===== src/rtl/ir_pkg.sv =====
// Shared types and timing constants for the NEC infrared decoder.
package ir_pkg;

  typedef enum logic [2:0] {
    IDLE,
    LEAD_L,
    LEAD_H,
    BIT_L,
    BIT_H,
    CHECK,
    ERR
  } ir_dec_state_t;

  // Phase windows in microseconds; the decoder scales them by CLK_PER_US.
  localparam int unsigned LEAD_L_MIN_US = 8000;
  localparam int unsigned LEAD_L_MAX_US = 10000;
  localparam int unsigned LEAD_H_MIN_US = 4000;
  localparam int unsigned LEAD_H_MAX_US = 5000;
  localparam int unsigned REP_H_MIN_US  = 2000;
  localparam int unsigned REP_H_MAX_US  = 2500;
  localparam int unsigned BIT_L_MIN_US  = 400;
  localparam int unsigned BIT_L_MAX_US  = 700;
  localparam int unsigned BIT0_H_MIN_US = 400;
  localparam int unsigned BIT0_H_MAX_US = 700;
  localparam int unsigned BIT1_H_MIN_US = 1500;
  localparam int unsigned BIT1_H_MAX_US = 1900;
  localparam int unsigned SAT_US        = 11000;

  localparam logic [7:0] IR_IDLE_CODE = 8'hFF;

  // Inclusive window test on a phase count.
  function automatic logic in_win(input logic [31:0] c, input int unsigned lo,
                                  input int unsigned hi);
    return (c >= lo) && (c <= hi);
  endfunction

endpackage


===== src/rtl/ir_nec_decoder_sync_edge.sv =====
// Two-flop synchroniser for the IR pin plus a registered-previous edge detector.
module ir_sync_edge (
  input  logic clk,
  input  logic rst_n,
  input  logic rx,
  output logic rx_s,
  output logic rise,
  output logic fall
);

  logic meta;
  logic rx_prev;

  // Synchronise the pin and keep the previous synchronised level; idle level is high.
  always_ff @(posedge clk or negedge rst_n) begin
    if (!rst_n) begin
      meta    <= 1'b1;
      rx_s    <= 1'b1;
      rx_prev <= 1'b1;
    end else begin
      meta    <= rx;
      rx_s    <= meta;
      rx_prev <= rx_s;
    end
  end

  assign rise = rx_s & ~rx_prev;
  assign fall = ~rx_s & rx_prev;

endmodule


===== src/rtl/ir_nec_decoder.sv =====
// NEC infrared frame decoder: phase counter, frame FSM and registered outputs.
module ir_nec_decoder
  import ir_pkg::*;
#(
  parameter int unsigned CLK_PER_US = 50,
  parameter logic [7:0]  IDLE_CODE  = IR_IDLE_CODE
) (
  input  logic        CLOCK_50,
  input  logic        reset_n,
  input  logic        IRDA_RXD,
  output logic [31:0] hex_data,
  output logic [7:0]  IR_button,
  output logic        ir_valid,
  output logic        ir_repeat,
  output logic        frame_error
);

  localparam int unsigned SAT_CYC = SAT_US * CLK_PER_US;
  localparam int unsigned CW      = $clog2(SAT_CYC);

  localparam int unsigned LL_MIN = LEAD_L_MIN_US * CLK_PER_US;
  localparam int unsigned LL_MAX = LEAD_L_MAX_US * CLK_PER_US;
  localparam int unsigned LH_MIN = LEAD_H_MIN_US * CLK_PER_US;
  localparam int unsigned LH_MAX = LEAD_H_MAX_US * CLK_PER_US;
  localparam int unsigned RH_MIN = REP_H_MIN_US  * CLK_PER_US;
  localparam int unsigned RH_MAX = REP_H_MAX_US  * CLK_PER_US;
  localparam int unsigned BL_MIN = BIT_L_MIN_US  * CLK_PER_US;
  localparam int unsigned BL_MAX = BIT_L_MAX_US  * CLK_PER_US;
  localparam int unsigned B0_MIN = BIT0_H_MIN_US * CLK_PER_US;
  localparam int unsigned B0_MAX = BIT0_H_MAX_US * CLK_PER_US;
  localparam int unsigned B1_MIN = BIT1_H_MIN_US * CLK_PER_US;
  localparam int unsigned B1_MAX = BIT1_H_MAX_US * CLK_PER_US;

  localparam logic [CW-1:0] SAT_CNT = CW'(SAT_CYC);

  logic rx_s;
  logic rise;
  logic fall;

  logic [CW-1:0] cnt;
  logic [31:0]   cnt_w;

  ir_dec_state_t state, state_d;
  logic [4:0]    idx, idx_d;
  logic [31:0]   shift, shift_d;
  logic          valid_d, repeat_d, err_d;

  ir_sync_edge u_sync (
    .clk   (CLOCK_50),
    .rst_n (reset_n),
    .rx    (IRDA_RXD),
    .rx_s  (rx_s),
    .rise  (rise),
    .fall  (fall)
  );

  assign cnt_w = 32'(cnt);

  // Phase length counter: restarts on every synchronised edge, saturates when the line stalls.
  always_ff @(posedge CLOCK_50 or negedge reset_n) begin
    if (!reset_n) begin
      cnt <= '0;
    end else if (rise || fall) begin
      cnt <= '0;
    end else if (cnt < SAT_CNT) begin
      cnt <= cnt + 1'b1;
    end
  end

  // FSM state, bit index and shift register.
  always_ff @(posedge CLOCK_50 or negedge reset_n) begin
    if (!reset_n) begin
      state <= IDLE;
      idx   <= '0;
      shift <= '0;
    end else begin
      state <= state_d;
      idx   <= idx_d;
      shift <= shift_d;
    end
  end

  // Next-state logic: each phase is judged at its closing edge or on overrun of its window.
  always_comb begin
    state_d  = state;
    idx_d    = idx;
    shift_d  = shift;
    valid_d  = 1'b0;
    repeat_d = 1'b0;
    err_d    = 1'b0;
    case (state)
      IDLE: begin
        if (fall) state_d = LEAD_L;
      end
      LEAD_L: begin
        if (rise) begin
          state_d = in_win(cnt_w, LL_MIN, LL_MAX) ? LEAD_H : IDLE;
        end else if (!rx_s && cnt_w > LL_MAX) begin
          state_d = IDLE;
        end
      end
      LEAD_H: begin
        if (fall) begin
          if (in_win(cnt_w, LH_MIN, LH_MAX)) begin
            idx_d   = '0;
            state_d = BIT_L;
          end else if (in_win(cnt_w, RH_MIN, RH_MAX)) begin
            repeat_d = 1'b1;
            state_d  = IDLE;
          end else begin
            state_d = IDLE;
          end
        end else if (rx_s && cnt_w > LH_MAX) begin
          state_d = IDLE;
        end
      end
      BIT_L: begin
        if (rise) begin
          state_d = in_win(cnt_w, BL_MIN, BL_MAX) ? BIT_H : ERR;
        end else if (!rx_s && cnt_w > BL_MAX) begin
          state_d = ERR;
        end
      end
      BIT_H: begin
        if (fall) begin
          if (in_win(cnt_w, B0_MIN, B0_MAX) || in_win(cnt_w, B1_MIN, B1_MAX)) begin
            shift_d[idx] = in_win(cnt_w, B1_MIN, B1_MAX);
            if (idx == 5'd31) begin
              state_d = CHECK;
            end else begin
              idx_d   = idx + 5'd1;
              state_d = BIT_L;
            end
          end else begin
            state_d = ERR;
          end
        end else if (rx_s && cnt_w > B1_MAX) begin
          state_d = ERR;
        end
      end
      CHECK: begin
        if (shift[31:24] == ~shift[23:16]) valid_d = 1'b1;
        else                               err_d   = 1'b1;
        state_d = IDLE;
      end
      ERR: begin
        err_d   = 1'b1;
        state_d = IDLE;
      end
      default: state_d = IDLE;
    endcase
  end

  // Registered outputs: strobes last one cycle, the frame word is held between valid frames.
  always_ff @(posedge CLOCK_50 or negedge reset_n) begin
    if (!reset_n) begin
      hex_data    <= '0;
      IR_button   <= IDLE_CODE;
      ir_valid    <= 1'b0;
      ir_repeat   <= 1'b0;
      frame_error <= 1'b0;
    end else begin
      if (valid_d) hex_data <= shift;
      IR_button   <= valid_d ? shift[23:16] : IDLE_CODE;
      ir_valid    <= valid_d;
      ir_repeat   <= repeat_d;
      frame_error <= err_d;
    end
  end

endmodule


===== config.mk =====
export PLATFORM = asap7
export DESIGN_NAME = ir_nec_decoder
export DESIGN_NICKNAME = d
export VERILOG_FILES = /design/src/rtl/ir_pkg.sv /design/src/rtl/ir_nec_decoder_sync_edge.sv /design/src/rtl/ir_nec_decoder.sv
export SDC_FILE = /design/constraint.sdc
export NUM_CORES = 1
export LEC_CHECK = 0
export BUFFER_PORTS_ARGS = -buffer_cell BUFx2_ASAP7_75t_R
export CORE_MARGIN = 0.5
export CORE_UTILIZATION = 31
export CORNER = BC
export DETAILED_ROUTE_END_ITERATION = 8
export SYNTH_ARGS = -nofsm -noshare
export SYNTH_HDL_FRONTEND = slang
export SYNTH_SLANG_ARGS = --single-unit

===== constraint.sdc =====
# times in ps, capacitances in fF
create_clock -name CLOCK_50 -period 595 [get_ports CLOCK_50]
set_input_delay 178.5 -clock CLOCK_50 [delete_from_list [all_inputs] [get_ports CLOCK_50]]
set_output_delay 178.5 -clock CLOCK_50 [all_outputs]
set_load 5 [all_outputs]

# Yosys cells after proc, flatten, opt, wreduce, memory -nomap -nowiden
# Index checks and enable logic that the tools add are counted.
dict set report word_totals {
  regBits 106
  inputBits 3
  out_inout_bits 43
  word_cells 108
}
dict set report op_classes {
  n_addsub 2
  magnitude_cmp 17
  eq_ne 18
  n_mux 35
  bitwise_logic 5
  n_reduce_logical 19
}
# op count
set op_table {}
lappend op_table {{20-bit by 17-bit greater-or-equal comparator with 1-bit output, second input constant} 2}
lappend op_table {{20-bit by 17-bit less-or-equal comparator with 1-bit output, second input constant} 2}
lappend op_table {{20-bit two-way mux} 2}
lappend op_table {{3-bit two-way mux} 11}
lappend op_table {{32-bit bitwise mux} 1}
lappend op_table {{5-bit two-way mux} 5}
lappend op_table {{20-bit by 1-bit adder with 20-bit output, second input constant} 1}
lappend op_table {{20-bit by 15-bit greater-or-equal comparator with 1-bit output, second input constant} 1}
lappend op_table {{20-bit by 18-bit greater-or-equal comparator with 1-bit output, second input constant} 1}
lappend op_table {{20-bit by 19-bit greater-or-equal comparator with 1-bit output, second input constant} 1}
lappend op_table {{20-bit by 16-bit greater-than comparator with 1-bit output, second input constant} 1}
lappend op_table {{20-bit by 17-bit greater-than comparator with 1-bit output, second input constant} 1}
lappend op_table {{20-bit by 18-bit greater-than comparator with 1-bit output, second input constant} 1}
lappend op_table {{20-bit by 19-bit greater-than comparator with 1-bit output, second input constant} 1}
lappend op_table {{20-bit by 16-bit less-or-equal comparator with 1-bit output, second input constant} 1}
lappend op_table {{20-bit by 18-bit less-or-equal comparator with 1-bit output, second input constant} 1}
lappend op_table {{20-bit by 19-bit less-or-equal comparator with 1-bit output, second input constant} 1}
lappend op_table {{20-bit less-than comparator, second input constant} 1}
lappend op_table {{3-bit case mux with 5 select lines} 1}
lappend op_table {{2-bit != test, second input constant} 6}
lappend op_table {{3-bit != test, second input constant} 4}
lappend op_table {{1-bit logical AND} 10}
lappend op_table {{5-bit case mux with 2 select lines} 1}
lappend op_table {{3-bit == test, second input constant} 3}
lappend op_table {{other kinds (22)} 36}

# Logic depth before layout (Yosys ltp)
# Gate-level depths: netlist of run 1.
dict set report depth {
  word_depth 6
  depth_mapped 10
}

# Modules after synthesis
# A second synthesis of run 1 with hierarchy kept.
dict set report hier_totals {
  hier_cells 657
  hier_area_um2 90.731
}
# module instances cells_each area_per_inst_um2 seq_area_each_um2
set modules_own_cells {}
lappend modules_own_cells {ir_nec_decoder 1 649 89.186 39.045}
lappend modules_own_cells {ir_sync_edge 1 8 1.545 1.137}

# Worst setup path after synthesis of run 1
# Ideal clock, no wire load.
dict set report synth_path {
  path_kind {register to register}
  startpoint {register cnt[19]}
  endpoint {register shift[28]}
  setup_ps 15.4
  arrival_ps 259.7
  setup_slack_ps 320.0
  stages_incl_launch_ff 9
  n_path_buf 1
  period_less_slack_ps 275.0
  cell_sequence {DFFASRHQNx1 INVx1 OR5x1 OR5x1 AOI22x1 OAI22x1 BUFx6f OR5x1 OAI21x1}
}
dict set report synth_between {
  elab_chain_cells 4
  word_cells_on_any_way 9
  classes_between {order compare (4); mux (1); reduce/logical (4)}
}
# element line
set synth_rtl {}
lappend synth_rtl {{from (decl)} ir_nec_decoder.sv:40} ;# logic [CW-1:0] cnt;
lappend synth_rtl {{from (signal assigned)} ir_nec_decoder.sv:66} ;# cnt <= cnt + 1'b1;
lappend synth_rtl {{20-bit by 15-bit greater-or-equal comparator with 1-bit output (tied with other cells)} ir_pkg.sv:34} ;# return (c >= lo) && (c <= hi);
lappend synth_rtl {{1-bit logical AND} ir_pkg.sv:34}
lappend synth_rtl {{1-bit logical OR} ir_nec_decoder.sv:126} ;# if (in_win(cnt_w, B0_MIN, B0_MAX) || in_win(cnt_w, B1_MIN, B1_MAX)) begin
lappend synth_rtl {{3-bit AND reduction (no source line)} -}
lappend synth_rtl {{to (signal assigned)} ir_nec_decoder.sv:79} ;# shift <= shift_d;
lappend synth_rtl {{to (decl)} ir_nec_decoder.sv:45} ;# logic [31:0] shift, shift_d;
# Several ways; a longest one is shown, not always the timed one.
# A chain may end at the register's enable or synchronous reset.

# Final worst setup path of run 1
dict set report layout_path {
  startpoint {register cnt[8]}
  endpoint {register shift[4]}
}
# Same word-level chain as after synthesis.

==> flow_summary.yaml, run 1 <==
run_status:
  status: "finished, final reports clean"
sta:
  relSlewSlack: 0.284
  fin_crit_sh: 0.579
  fin_skew_ps: 6.50
  finalSetupViolCount: 0
  grt_setup_unrepaired: "false"
  tns_ps: 0
  fin_crit_ps: 345
  fin_hold_ws_ps: 32.8
  fmaxAchievable_ghz: 2.90
  worstMarginPinSlew_ps: 229
  hold_viol: 0
  slew_viol_final: 0
power:
  p_leak_nw: 49.9
  p_int_mw: 0.243
  p_switching_mw: 0.157
  peakVddDrop_v: 0.00129
  sw_frac_of_total: 0.392
  seqPwrFrac: 0.437
  pwr-share-clk: 0.382
  power_per_cell_area_nw_per_um2: 3990
  power_mw: 0.400
  p_comb_frac: 0.182
setup_path:
  cp.required_ps: 633
  path_class: "reg2reg"
  end_kind: "flop"
  r2r_cells: 6
  worstPathMaxFanout: 35
  r2r_end: "shift[4]$_DFFE_PN0P_"
  r2r_slack_ps: 250
  worstSetupStartpointType: "flop"
  crit_arrival_ps: 382
  worstReg2RegStart: "cnt[8]$_DFFE_PN0P_"
synthesis:
  postSynthAreaPerCell_sq_um: 0.144
  ys.flop_type: "DFFASRHQNx1"
  ys_async_sr_fraction: 1.00
  synth_cells: 626
  synth_area_sq_um: 90.2
  ys_seq_area_frac: 0.446
  ys_ff_latch: 106
  yosys_warnings: 1
  synth.distinct_cells: 41
placement:
  postPlaceCellArea_sq_um: 98.0
  place_hpwl_mm: 1.22
  gp_congestion: 0.550
  place_inst: 855
  io_buffers: 45
floorplan:
  io_pins: 46
  placeableCoreArea_sq_um: 289
  die_area_sq_um: 326
  rows: 63
  initial_utilization: 0.312
  die_x_um: 18.1
  dieHeight_um: 18.1
cts:
  clkSinkCount: 106
  clk_pin_slew_ps: 27
  numCtsBuffers: 9
  cts_buffer_depth: 2
  cts_root_buffer: "BUFx4"
  h-tree-depth: 3
  cts_tree: "done"
  cts_setup_buffers: 0
  worstSkewPairLatency_ps: 53
  postCtsHoldBufs: 0
  ctsResizeCount: 0
global_routing:
  grt_pass1_vias: 5483
  grt_max_degree: 60
  gr-max-usage-layer: "M2"
  grt_remaining_overflow: 0
  grt_use_m2: 0.160
  use_m4: 0.0140
  grt_usage: 0.0667
  m3_usage: 0.137
  grt_pass1_wl_mm: 2.83
routing:
  m4_wirelength_um: 124
  drtIter0Drc: 242
  ant_nets: 0
  post_drt_wl_per_cell_um: 2.02
  drc: 0
  m2_length_um: 702
  routed_wl_mm: 1.76
  via_per_inst: 7.10
  route.m3.wl_um: 905
  dr.pass1.iters: 4
  num_vias: 6185
cells_and_area:
  stdcell_area_sq_um: 100
  mostFrequentLayoutCells: "DFFASRHQNx1 (106), TIEHIx1 (106), INVx1 (72), OAI21x1 (51), AND4x1 (47)"
  area_growth_pct: 11.3
  instances_no_fill: 871
  drive_above_1_share: 0.240
  antenna_cells: 0
  nNetsFinal: 743
hold_path:
  hp-start: "u_sync.meta$_DFF_PN1_"
  hold_end: "u_sync.rx_s$_DFF_PN1_"
  holdPathStages: 1
  hold_path.class: "reg2reg"
job:
  max_cap_viol_count: 0
## sequential cells by signal, indices dropped and copies added (netlist names), 3 cells and up
register   count
hex_data      32
IR_button      8
cnt           20
shift         32
state          3
idx            5
## cell type report
cell class / count / area, sq um
flip-flops and latches: 106 / 40.2
well taps: 126 / 3.67
inverters: 72 / 3.15
clock inverters: 6 / 1.33
tie cells: 106 / 4.64
clock buffers: 10 / 0.991
multi-input cells: 398 / 42.8
fillers: 1408 / 189
repair buffers: 47 / 3.57
## stage by stage
step | util | setup slack, ps
after floorplan | - | 320
after global placement | 0.339 | 264
after detailed placement | 0.339 | 265
after CTS | 0.347 | 261
after global routing | 0.347 | 240
final | 0.347 | 250
## Yosys cell counts, drive strengths merged, types with 19 or more instances
library cell	n	area share
DFFASRHQN	106	0.45
INV	72	0.035
OAI21	51	0.066
BUF	49	0.046
AND4	48	0.054
NAND2	45	0.044
OR5	39	0.050
OA21	37	0.042
AND2	22	0.021
OR2	22	0.021
OR3	21	0.020
AND3	19	0.018
## how the worst max path moves through the flow
stage	cells after the start	slack (ps)	endpoint	startpoint
global route	6	240	shift[1]$_DFFE_PN0P_	cnt[8]$_DFFE_PN0P_
global placement	6	264	shift[8]$_DFFE_PN0P_	cnt[8]$_DFFE_PN0P_
floorplan	8	320	shift[28]$_DFFE_PN0P_	cnt[19]$_DFFE_PN0P_
CTS	6	261	shift[1]$_DFFE_PN0P_	cnt[8]$_DFFE_PN0P_
finish	6	250	shift[4]$_DFFE_PN0P_	cnt[8]$_DFFE_PN0P_
detailed placement	6	265	shift[8]$_DFFE_PN0P_	cnt[8]$_DFFE_PN0P_
## critical path, stage by stage (launching register included)
cell         delay (ps)
DFFASRHQNx1          88
OR5x1                43
OR5x1                43
AOI22x1              26
OAI22x1              63
OR5x1                49
OAI21x1               7
## power by group through the flow
stage / Combinational (mW) / Clock (mW) / Sequential, mW
detailed placement: 0.0727 / 0 / 0.180
CTS: 0.0730 / 0.157 / 0.175
finish: 0.0727 / 0.153 / 0.175
floorplan: 0.0663 / 0 / 0.175
global route: 0.0774 / 0.164 / 0.175
global placement: 0.0728 / 0 / 0.180
## kinds of logic after synthesis
kind of cell,after synthesis,synth area share
other,1,0.000485
flip-flops,106,0.446
buffers and inverters,121,0.0813
AO/OA/AOI/OAI,129,0.167
XOR/XNOR,15,0.0267
AND/OR/NAND/NOR,254,0.279
## metal layers
| metal | vias up | share of wire |
|---|---|---|
| M7 | - | 0 |
| M4 | 36 | 0.070 |
| M1 | 2343 | - |
| M6 | 0 | 0 |
| M5 | 0 | 0.017 |
| M3 | 322 | 0.51 |
| M2 | 3484 | 0.40 |
No activity file was read; power rests on OpenSTA's default activity.
==> run 2: changes to the inputs <==
==> constraint.sdc (replaced) <==
# times in ps, capacitances in fF
create_clock -name CLOCK_50 -period 360 [get_ports CLOCK_50]
set_input_delay 108 -clock CLOCK_50 [delete_from_list [all_inputs] [get_ports CLOCK_50]]
set_output_delay 108 -clock CLOCK_50 [all_outputs]
set_load 5 [all_outputs]
==> flow_summary.yaml, run 2 (same netlist as run 1, synthesis figures left out) <==
run_status:
  status: "finished, final reports clean"
power:
  seqPwrFrac: 0.428
  p_leak_nw: 51.7
  p_int_mw: 0.412
  power_mw: 0.674
  power_per_cell_area_nw_per_um2: 6620
  p_comb_frac: 0.178
  peakVddDrop_v: 0.00224
  pwr-share-clk: 0.393
  sw_frac_of_total: 0.389
  p_switching_mw: 0.262
sta:
  finalSetupViolCount: 0
  worstMarginPinSlew_ps: 158
  fin_hold_ws_ps: 33.7
  hold_viol: 0
  fmaxAchievable_ghz: 3.21
  tns_ps: 0
  fin_skew_ps: 5.43
  grt_setup_unrepaired: "false"
  fin_crit_sh: 0.865
  slew_viol_final: 0
  relSlewSlack: 0.507
  fin_crit_ps: 311
cells_and_area:
  top_regs: "hex_data x32, shift x32, cnt x20"
  mostFrequentLayoutCells: "DFFASRHQNx1 (106), TIEHIx1 (106), INVx1 (72), OAI21x1 (51), AND4x1 (47)"
  drive_above_1_share: 0.252
  fillers: 1384
  area_growth_pct: 13.0
  fin_util: 0.352
  stdcell_area_sq_um: 102
  antenna_cells: 0
  nNetsFinal: 755
cts:
  clk_pin_slew_ps: 24
  worstSkewPairLatency_ps: 53
  cts_setup_buffers: 0
  cts_tree: "done"
  ctsResizeCount: 0
  clkSinkCount: 106
  cts_buffer_depth: 2
  h-tree-depth: 3
  cts_root_buffer: "BUFx4"
  numCtsBuffers: 9
  postCtsHoldBufs: 0
floorplan:
  dieHeight_um: 18.1
  die_area_sq_um: 326
  die_x_um: 18.1
  rows: 63
  placeableCoreArea_sq_um: 289
  initial_utilization: 0.312
  io_pins: 46
placement:
  gp_congestion: 0.554
  place_hpwl_mm: 1.25
  io_buffers: 45
  postPlaceCellArea_sq_um: 99.0
setup_path:
  path_class: "reg2reg"
  worstReg2RegStart: "cnt[19]$_DFFE_PN0P_"
  end_kind: "flop"
  worstSetupStartpointType: "flop"
  r2r_cells: 8
  cp.required_ps: 397
  worstPathMaxFanout: 35
  r2r_end: "shift[3]$_DFFE_PN0P_"
  crit_arrival_ps: 348
  r2r_slack_ps: 49
hold_path:
  hold_end: "u_sync.rx_s$_DFF_PN1_"
  hp-start: "u_sync.meta$_DFF_PN1_"
  hold_path.class: "reg2reg"
  holdPathStages: 1
global_routing:
  grt_max_degree: 36
  grt_pass1_wl_mm: 2.83
  grt_usage: 0.0665
  grt_pass1_vias: 5660
  grt_remaining_overflow: 0
routing:
  dr.pass1.iters: 4
  via_per_inst: 7.01
  num_vias: 6194
  ant_nets: 0
  drtIter0Drc: 131
  post_drt_wl_per_cell_um: 1.98
  drc: 0
  routed_wl_mm: 1.75
job:
  max_cap_viol_count: 0
run 2: power by group through the flow:
stage	clock, mW	combinational [mW]	sequential, mW
floorplan	0	0.109	0.289
global placement	0	0.120	0.298
detailed placement	0	0.120	0.298
CTS	0.271	0.120	0.289
global route	0.285	0.127	0.290
finish	0.265	0.120	0.289
run 2: through the flow:
| step | cells | worst slack, ps |
|---|---|---|
| floorplan | 731 | 85.0 |
| global placement | 867 | 65.1 |
| detailed placement | 867 | 63.5 |
| CTS | 883 | 58.5 |
| global route | 883 | 43.6 |
| finish | 883 | 48.7 |
run 2: worst max path at each step:
stage,from,endpoint,cells past startpoint
5_1_grt,cnt[19]$_DFFE_PN0P_,shift[7]$_DFFE_PN0P_,8
6_report,cnt[19]$_DFFE_PN0P_,shift[3]$_DFFE_PN0P_,8
3_5_place_dp,cnt[19]$_DFFE_PN0P_,shift[9]$_DFFE_PN0P_,8
4_1_cts,cnt[19]$_DFFE_PN0P_,shift[3]$_DFFE_PN0P_,8
2_1_floorplan,cnt[19]$_DFFE_PN0P_,shift[28]$_DFFE_PN0P_,8
3_3_place_gp,cnt[19]$_DFFE_PN0P_,shift[2]$_DFFE_PN0P_,8
run 2: routing by layer:
layer  up-vias  wire length, um  track usage
M3         267              898        0.139
M4          33              111       0.0133
M1        2367                -            -
M2        3527              716        0.160
M7           -                0            0
M6           0                0            0
M5           0               26       0.0115
run 2: cell type report:
class / instances / area (sq um) / share of cell area
inverters: 72 / 3.15 / 0.0309
clock inverters: 6 / 1.74 / 0.0170
well taps: 126 / 3.67 / 0.0361
clock buffers: 10 / 1.09 / 0.0107
multi-input cells: 398 / 42.8 / 0.420
repair buffers: 59 / 4.62 / 0.0454
tie cells: 106 / 4.64 / 0.0455
flip-flops and latches: 106 / 40.2 / 0.394
run 2: worst max-delay path: stages (launching register included):
cell,delay [ps]
DFFASRHQNx1,59
INVx1,24
OR5x1,39
OR5x1,43
AOI22x1,25
OAI22x1,13
BUFx3,28
OR5x1,43
OAI21x1,7
==> run 3: changes to the inputs <==
--- a/config.mk
+++ b/config.mk
@@ -6,6 +6,7 @@
 export NUM_CORES = 1
 export LEC_CHECK = 0
 export BUFFER_PORTS_ARGS = -buffer_cell BUFx2_ASAP7_75t_R
+export CORE_ASPECT_RATIO = 0.8
 export CORE_MARGIN = 0.5
 export CORE_UTILIZATION = 31
 export CORNER = BC
==> flow_summary.yaml, run 3 (same netlist as run 1, synthesis figures left out) <==
run_status:
  status: "finished, final reports clean"
sta:
  grt_setup_unrepaired: "false"
  hold_viol: 0
  finalSetupViolCount: 0
  slew_viol_final: 0
  fin_crit_ps: 309
  tns_ps: 0
  worstMarginPinSlew_ps: 151
  fin_skew_ps: 4.36
  relSlewSlack: 0.527
  fmaxAchievable_ghz: 3.24
  fin_crit_sh: 0.857
global_routing:
  grt_pass1_vias: 5506
  grt_max_degree: 54
  grt_usage: 0.0678
  grt_remaining_overflow: 0
  grt_pass1_wl_mm: 2.89
routing:
  drtIter0Drc: 220
  num_vias: 6390
  ant_nets: 0
  dr.pass1.iters: 4
  post_drt_wl_per_cell_um: 2.07
  via_per_inst: 7.32
  drc: 0
  routed_wl_mm: 1.81
power:
  power_mw: 0.675
  p_leak_nw: 52.5
  peakVddDrop_v: 0.00269
  power_per_cell_area_nw_per_um2: 6640
floorplan:
  initial_utilization: 0.314
  rows: 56
  die_x_um: 20.1
  die_area_sq_um: 326
  dieHeight_um: 16.3
  io_pins: 46
  placeableCoreArea_sq_um: 287
placement:
  place_hpwl_mm: 1.27
  io_buffers: 45
  gp_congestion: 0.578
cells_and_area:
  top_regs: "hex_data x32, shift x32, cnt x20"
  regArea_sq_um: 40.2
  antenna_cells: 0
  mostFrequentLayoutCells: "DFFASRHQNx1 (106), TIEHIx1 (106), INVx1 (72), OAI21x1 (51), AND4x1 (47)"
  fillers: 1368
  nNetsFinal: 759
  multi_input_area_sq_um: 42.8
  area_growth_pct: 12.6
  drive_above_1_share: 0.256
setup_path:
  cp.required_ps: 398
  path_class: "reg2reg"
  end_kind: "flop"
  crit_path_top_delay_cell: "DFFASRHQNx1"
  crit_arrival_ps: 346
  cp_common_cell: "OR5x1"
  worstSetupStartpointType: "flop"
  slowest_delay_ps: 60
  worstPathCellList: "INVx1 -> OR5x1 -> OR5x1 -> AOI22x1 -> OAI22x1 -> BUFx3 -> OR5x1 -> OAI21x1"
  worstPathMaxFanout: 35
cts:
  clkSinkCount: 106
  worstSkewPairLatency_ps: 52
  cts_tree: "done"
  h-tree-depth: 3
  numCtsBuffers: 9
  postCtsHoldBufs: 0
  cts_buffer_depth: 2
  cts_root_buffer: "BUFx4"
  ctsResizeCount: 0
  clk_pin_slew_ps: 26
  cts_setup_buffers: 0
hold_path:
  hold_path.class: "reg2reg"
job:
  max_cap_viol_count: 0
==> run 3: cell types whose count changed in the layout (fill, tap and decap cells not counted), sizes merged <==
cell,change
BUF,+3
INV,+2
CKINVDC,-1
==> run 3: routing by layer <==
metal	routed length, um	vias up	GRT usage	share of wire
M1	-	2375	-	-
M2	789	3623	0.184	0.44
M3	824	364	0.120	0.46
M4	167	28	0.0169	0.092
M5	26	0	0.0137	0.014
M6	0	0	0	0
M7	0	-	0	0
==> run 3: cell type report <==
cell class | count | area share
Inverter | 72 | 0.0310
Tap cell | 112 | 0.0322
Sequential cell | 106 | 0.396
Timing Repair Buffer | 63 | 0.0495
Clock buffer | 9 | 0.00904
Multi-Input combinational cell | 398 | 0.421
Tie cell | 106 | 0.0457
Clock inverter | 7 | 0.0158
==> run 3: final timing paths <==
path / startpoint / to / slack (ps) / cells past startpoint
max: cnt[19]$_DFFE_PN0P_ / shift[19]$_DFFE_PN0P_ / 51 / 8
min: u_sync.meta$_DFF_PN1_ / u_sync.rx_s$_DFF_PN1_ / 31 / 1
max reg2reg: cnt[19]$_DFFE_PN0P_ / shift[19]$_DFFE_PN0P_ / 51 / 8
max in group asynchronous: reset_n / IR_button[3]$_DFF_PN1_ / 210 / 2
min reg2reg: u_sync.meta$_DFF_PN1_ / u_sync.rx_s$_DFF_PN1_ / 31 / 1
min in group asynchronous: reset_n / hex_data[6]$_DFFE_PN0P_ / 61 / 1
==> run 3: metrics by stage <==
stage / hold WS, ps / instance area, sq um / cells / util / setup WS (ps)
after floorplan: 30.8 / 94.8 / 731 / - / 85.0
after global routing: 32.1 / 102 / 873 / 0.353 / 39.3
final: 31.1 / 102 / 873 / 0.353 / 51.3
after CTS: 31.4 / 102 / 873 / 0.353 / 53.3
after global placement: 31.1 / 99.0 / 857 / 0.345 / 58.2
after detailed placement: 31.1 / 99.0 / 857 / 0.345 / 59.1
==> run 3: critical path, delay by kind of cell, from the launching register on <==
| kind | cells | cell delay [ps] |
|---|---|---|
| buffers and inverters | 2 | 56 |
| DFF | 1 | 60 |
| and+or+nand+nor | 3 | 125 |
| AOI/OAI and AO/OA | 3 | 46 |
==> run 3: power breakdown <==
group / total [mW] / switching, mW / internal, mW / leakage, nW
sequential: 0.289 / 0.0175 / 0.271 / 10.9
combinational: 0.122 / 0.0717 / 0.0500 / 40.2
clock: 0.264 / 0.182 / 0.0827 / 1.44
total: 0.675 / 0.271 / 0.404 / 52.5
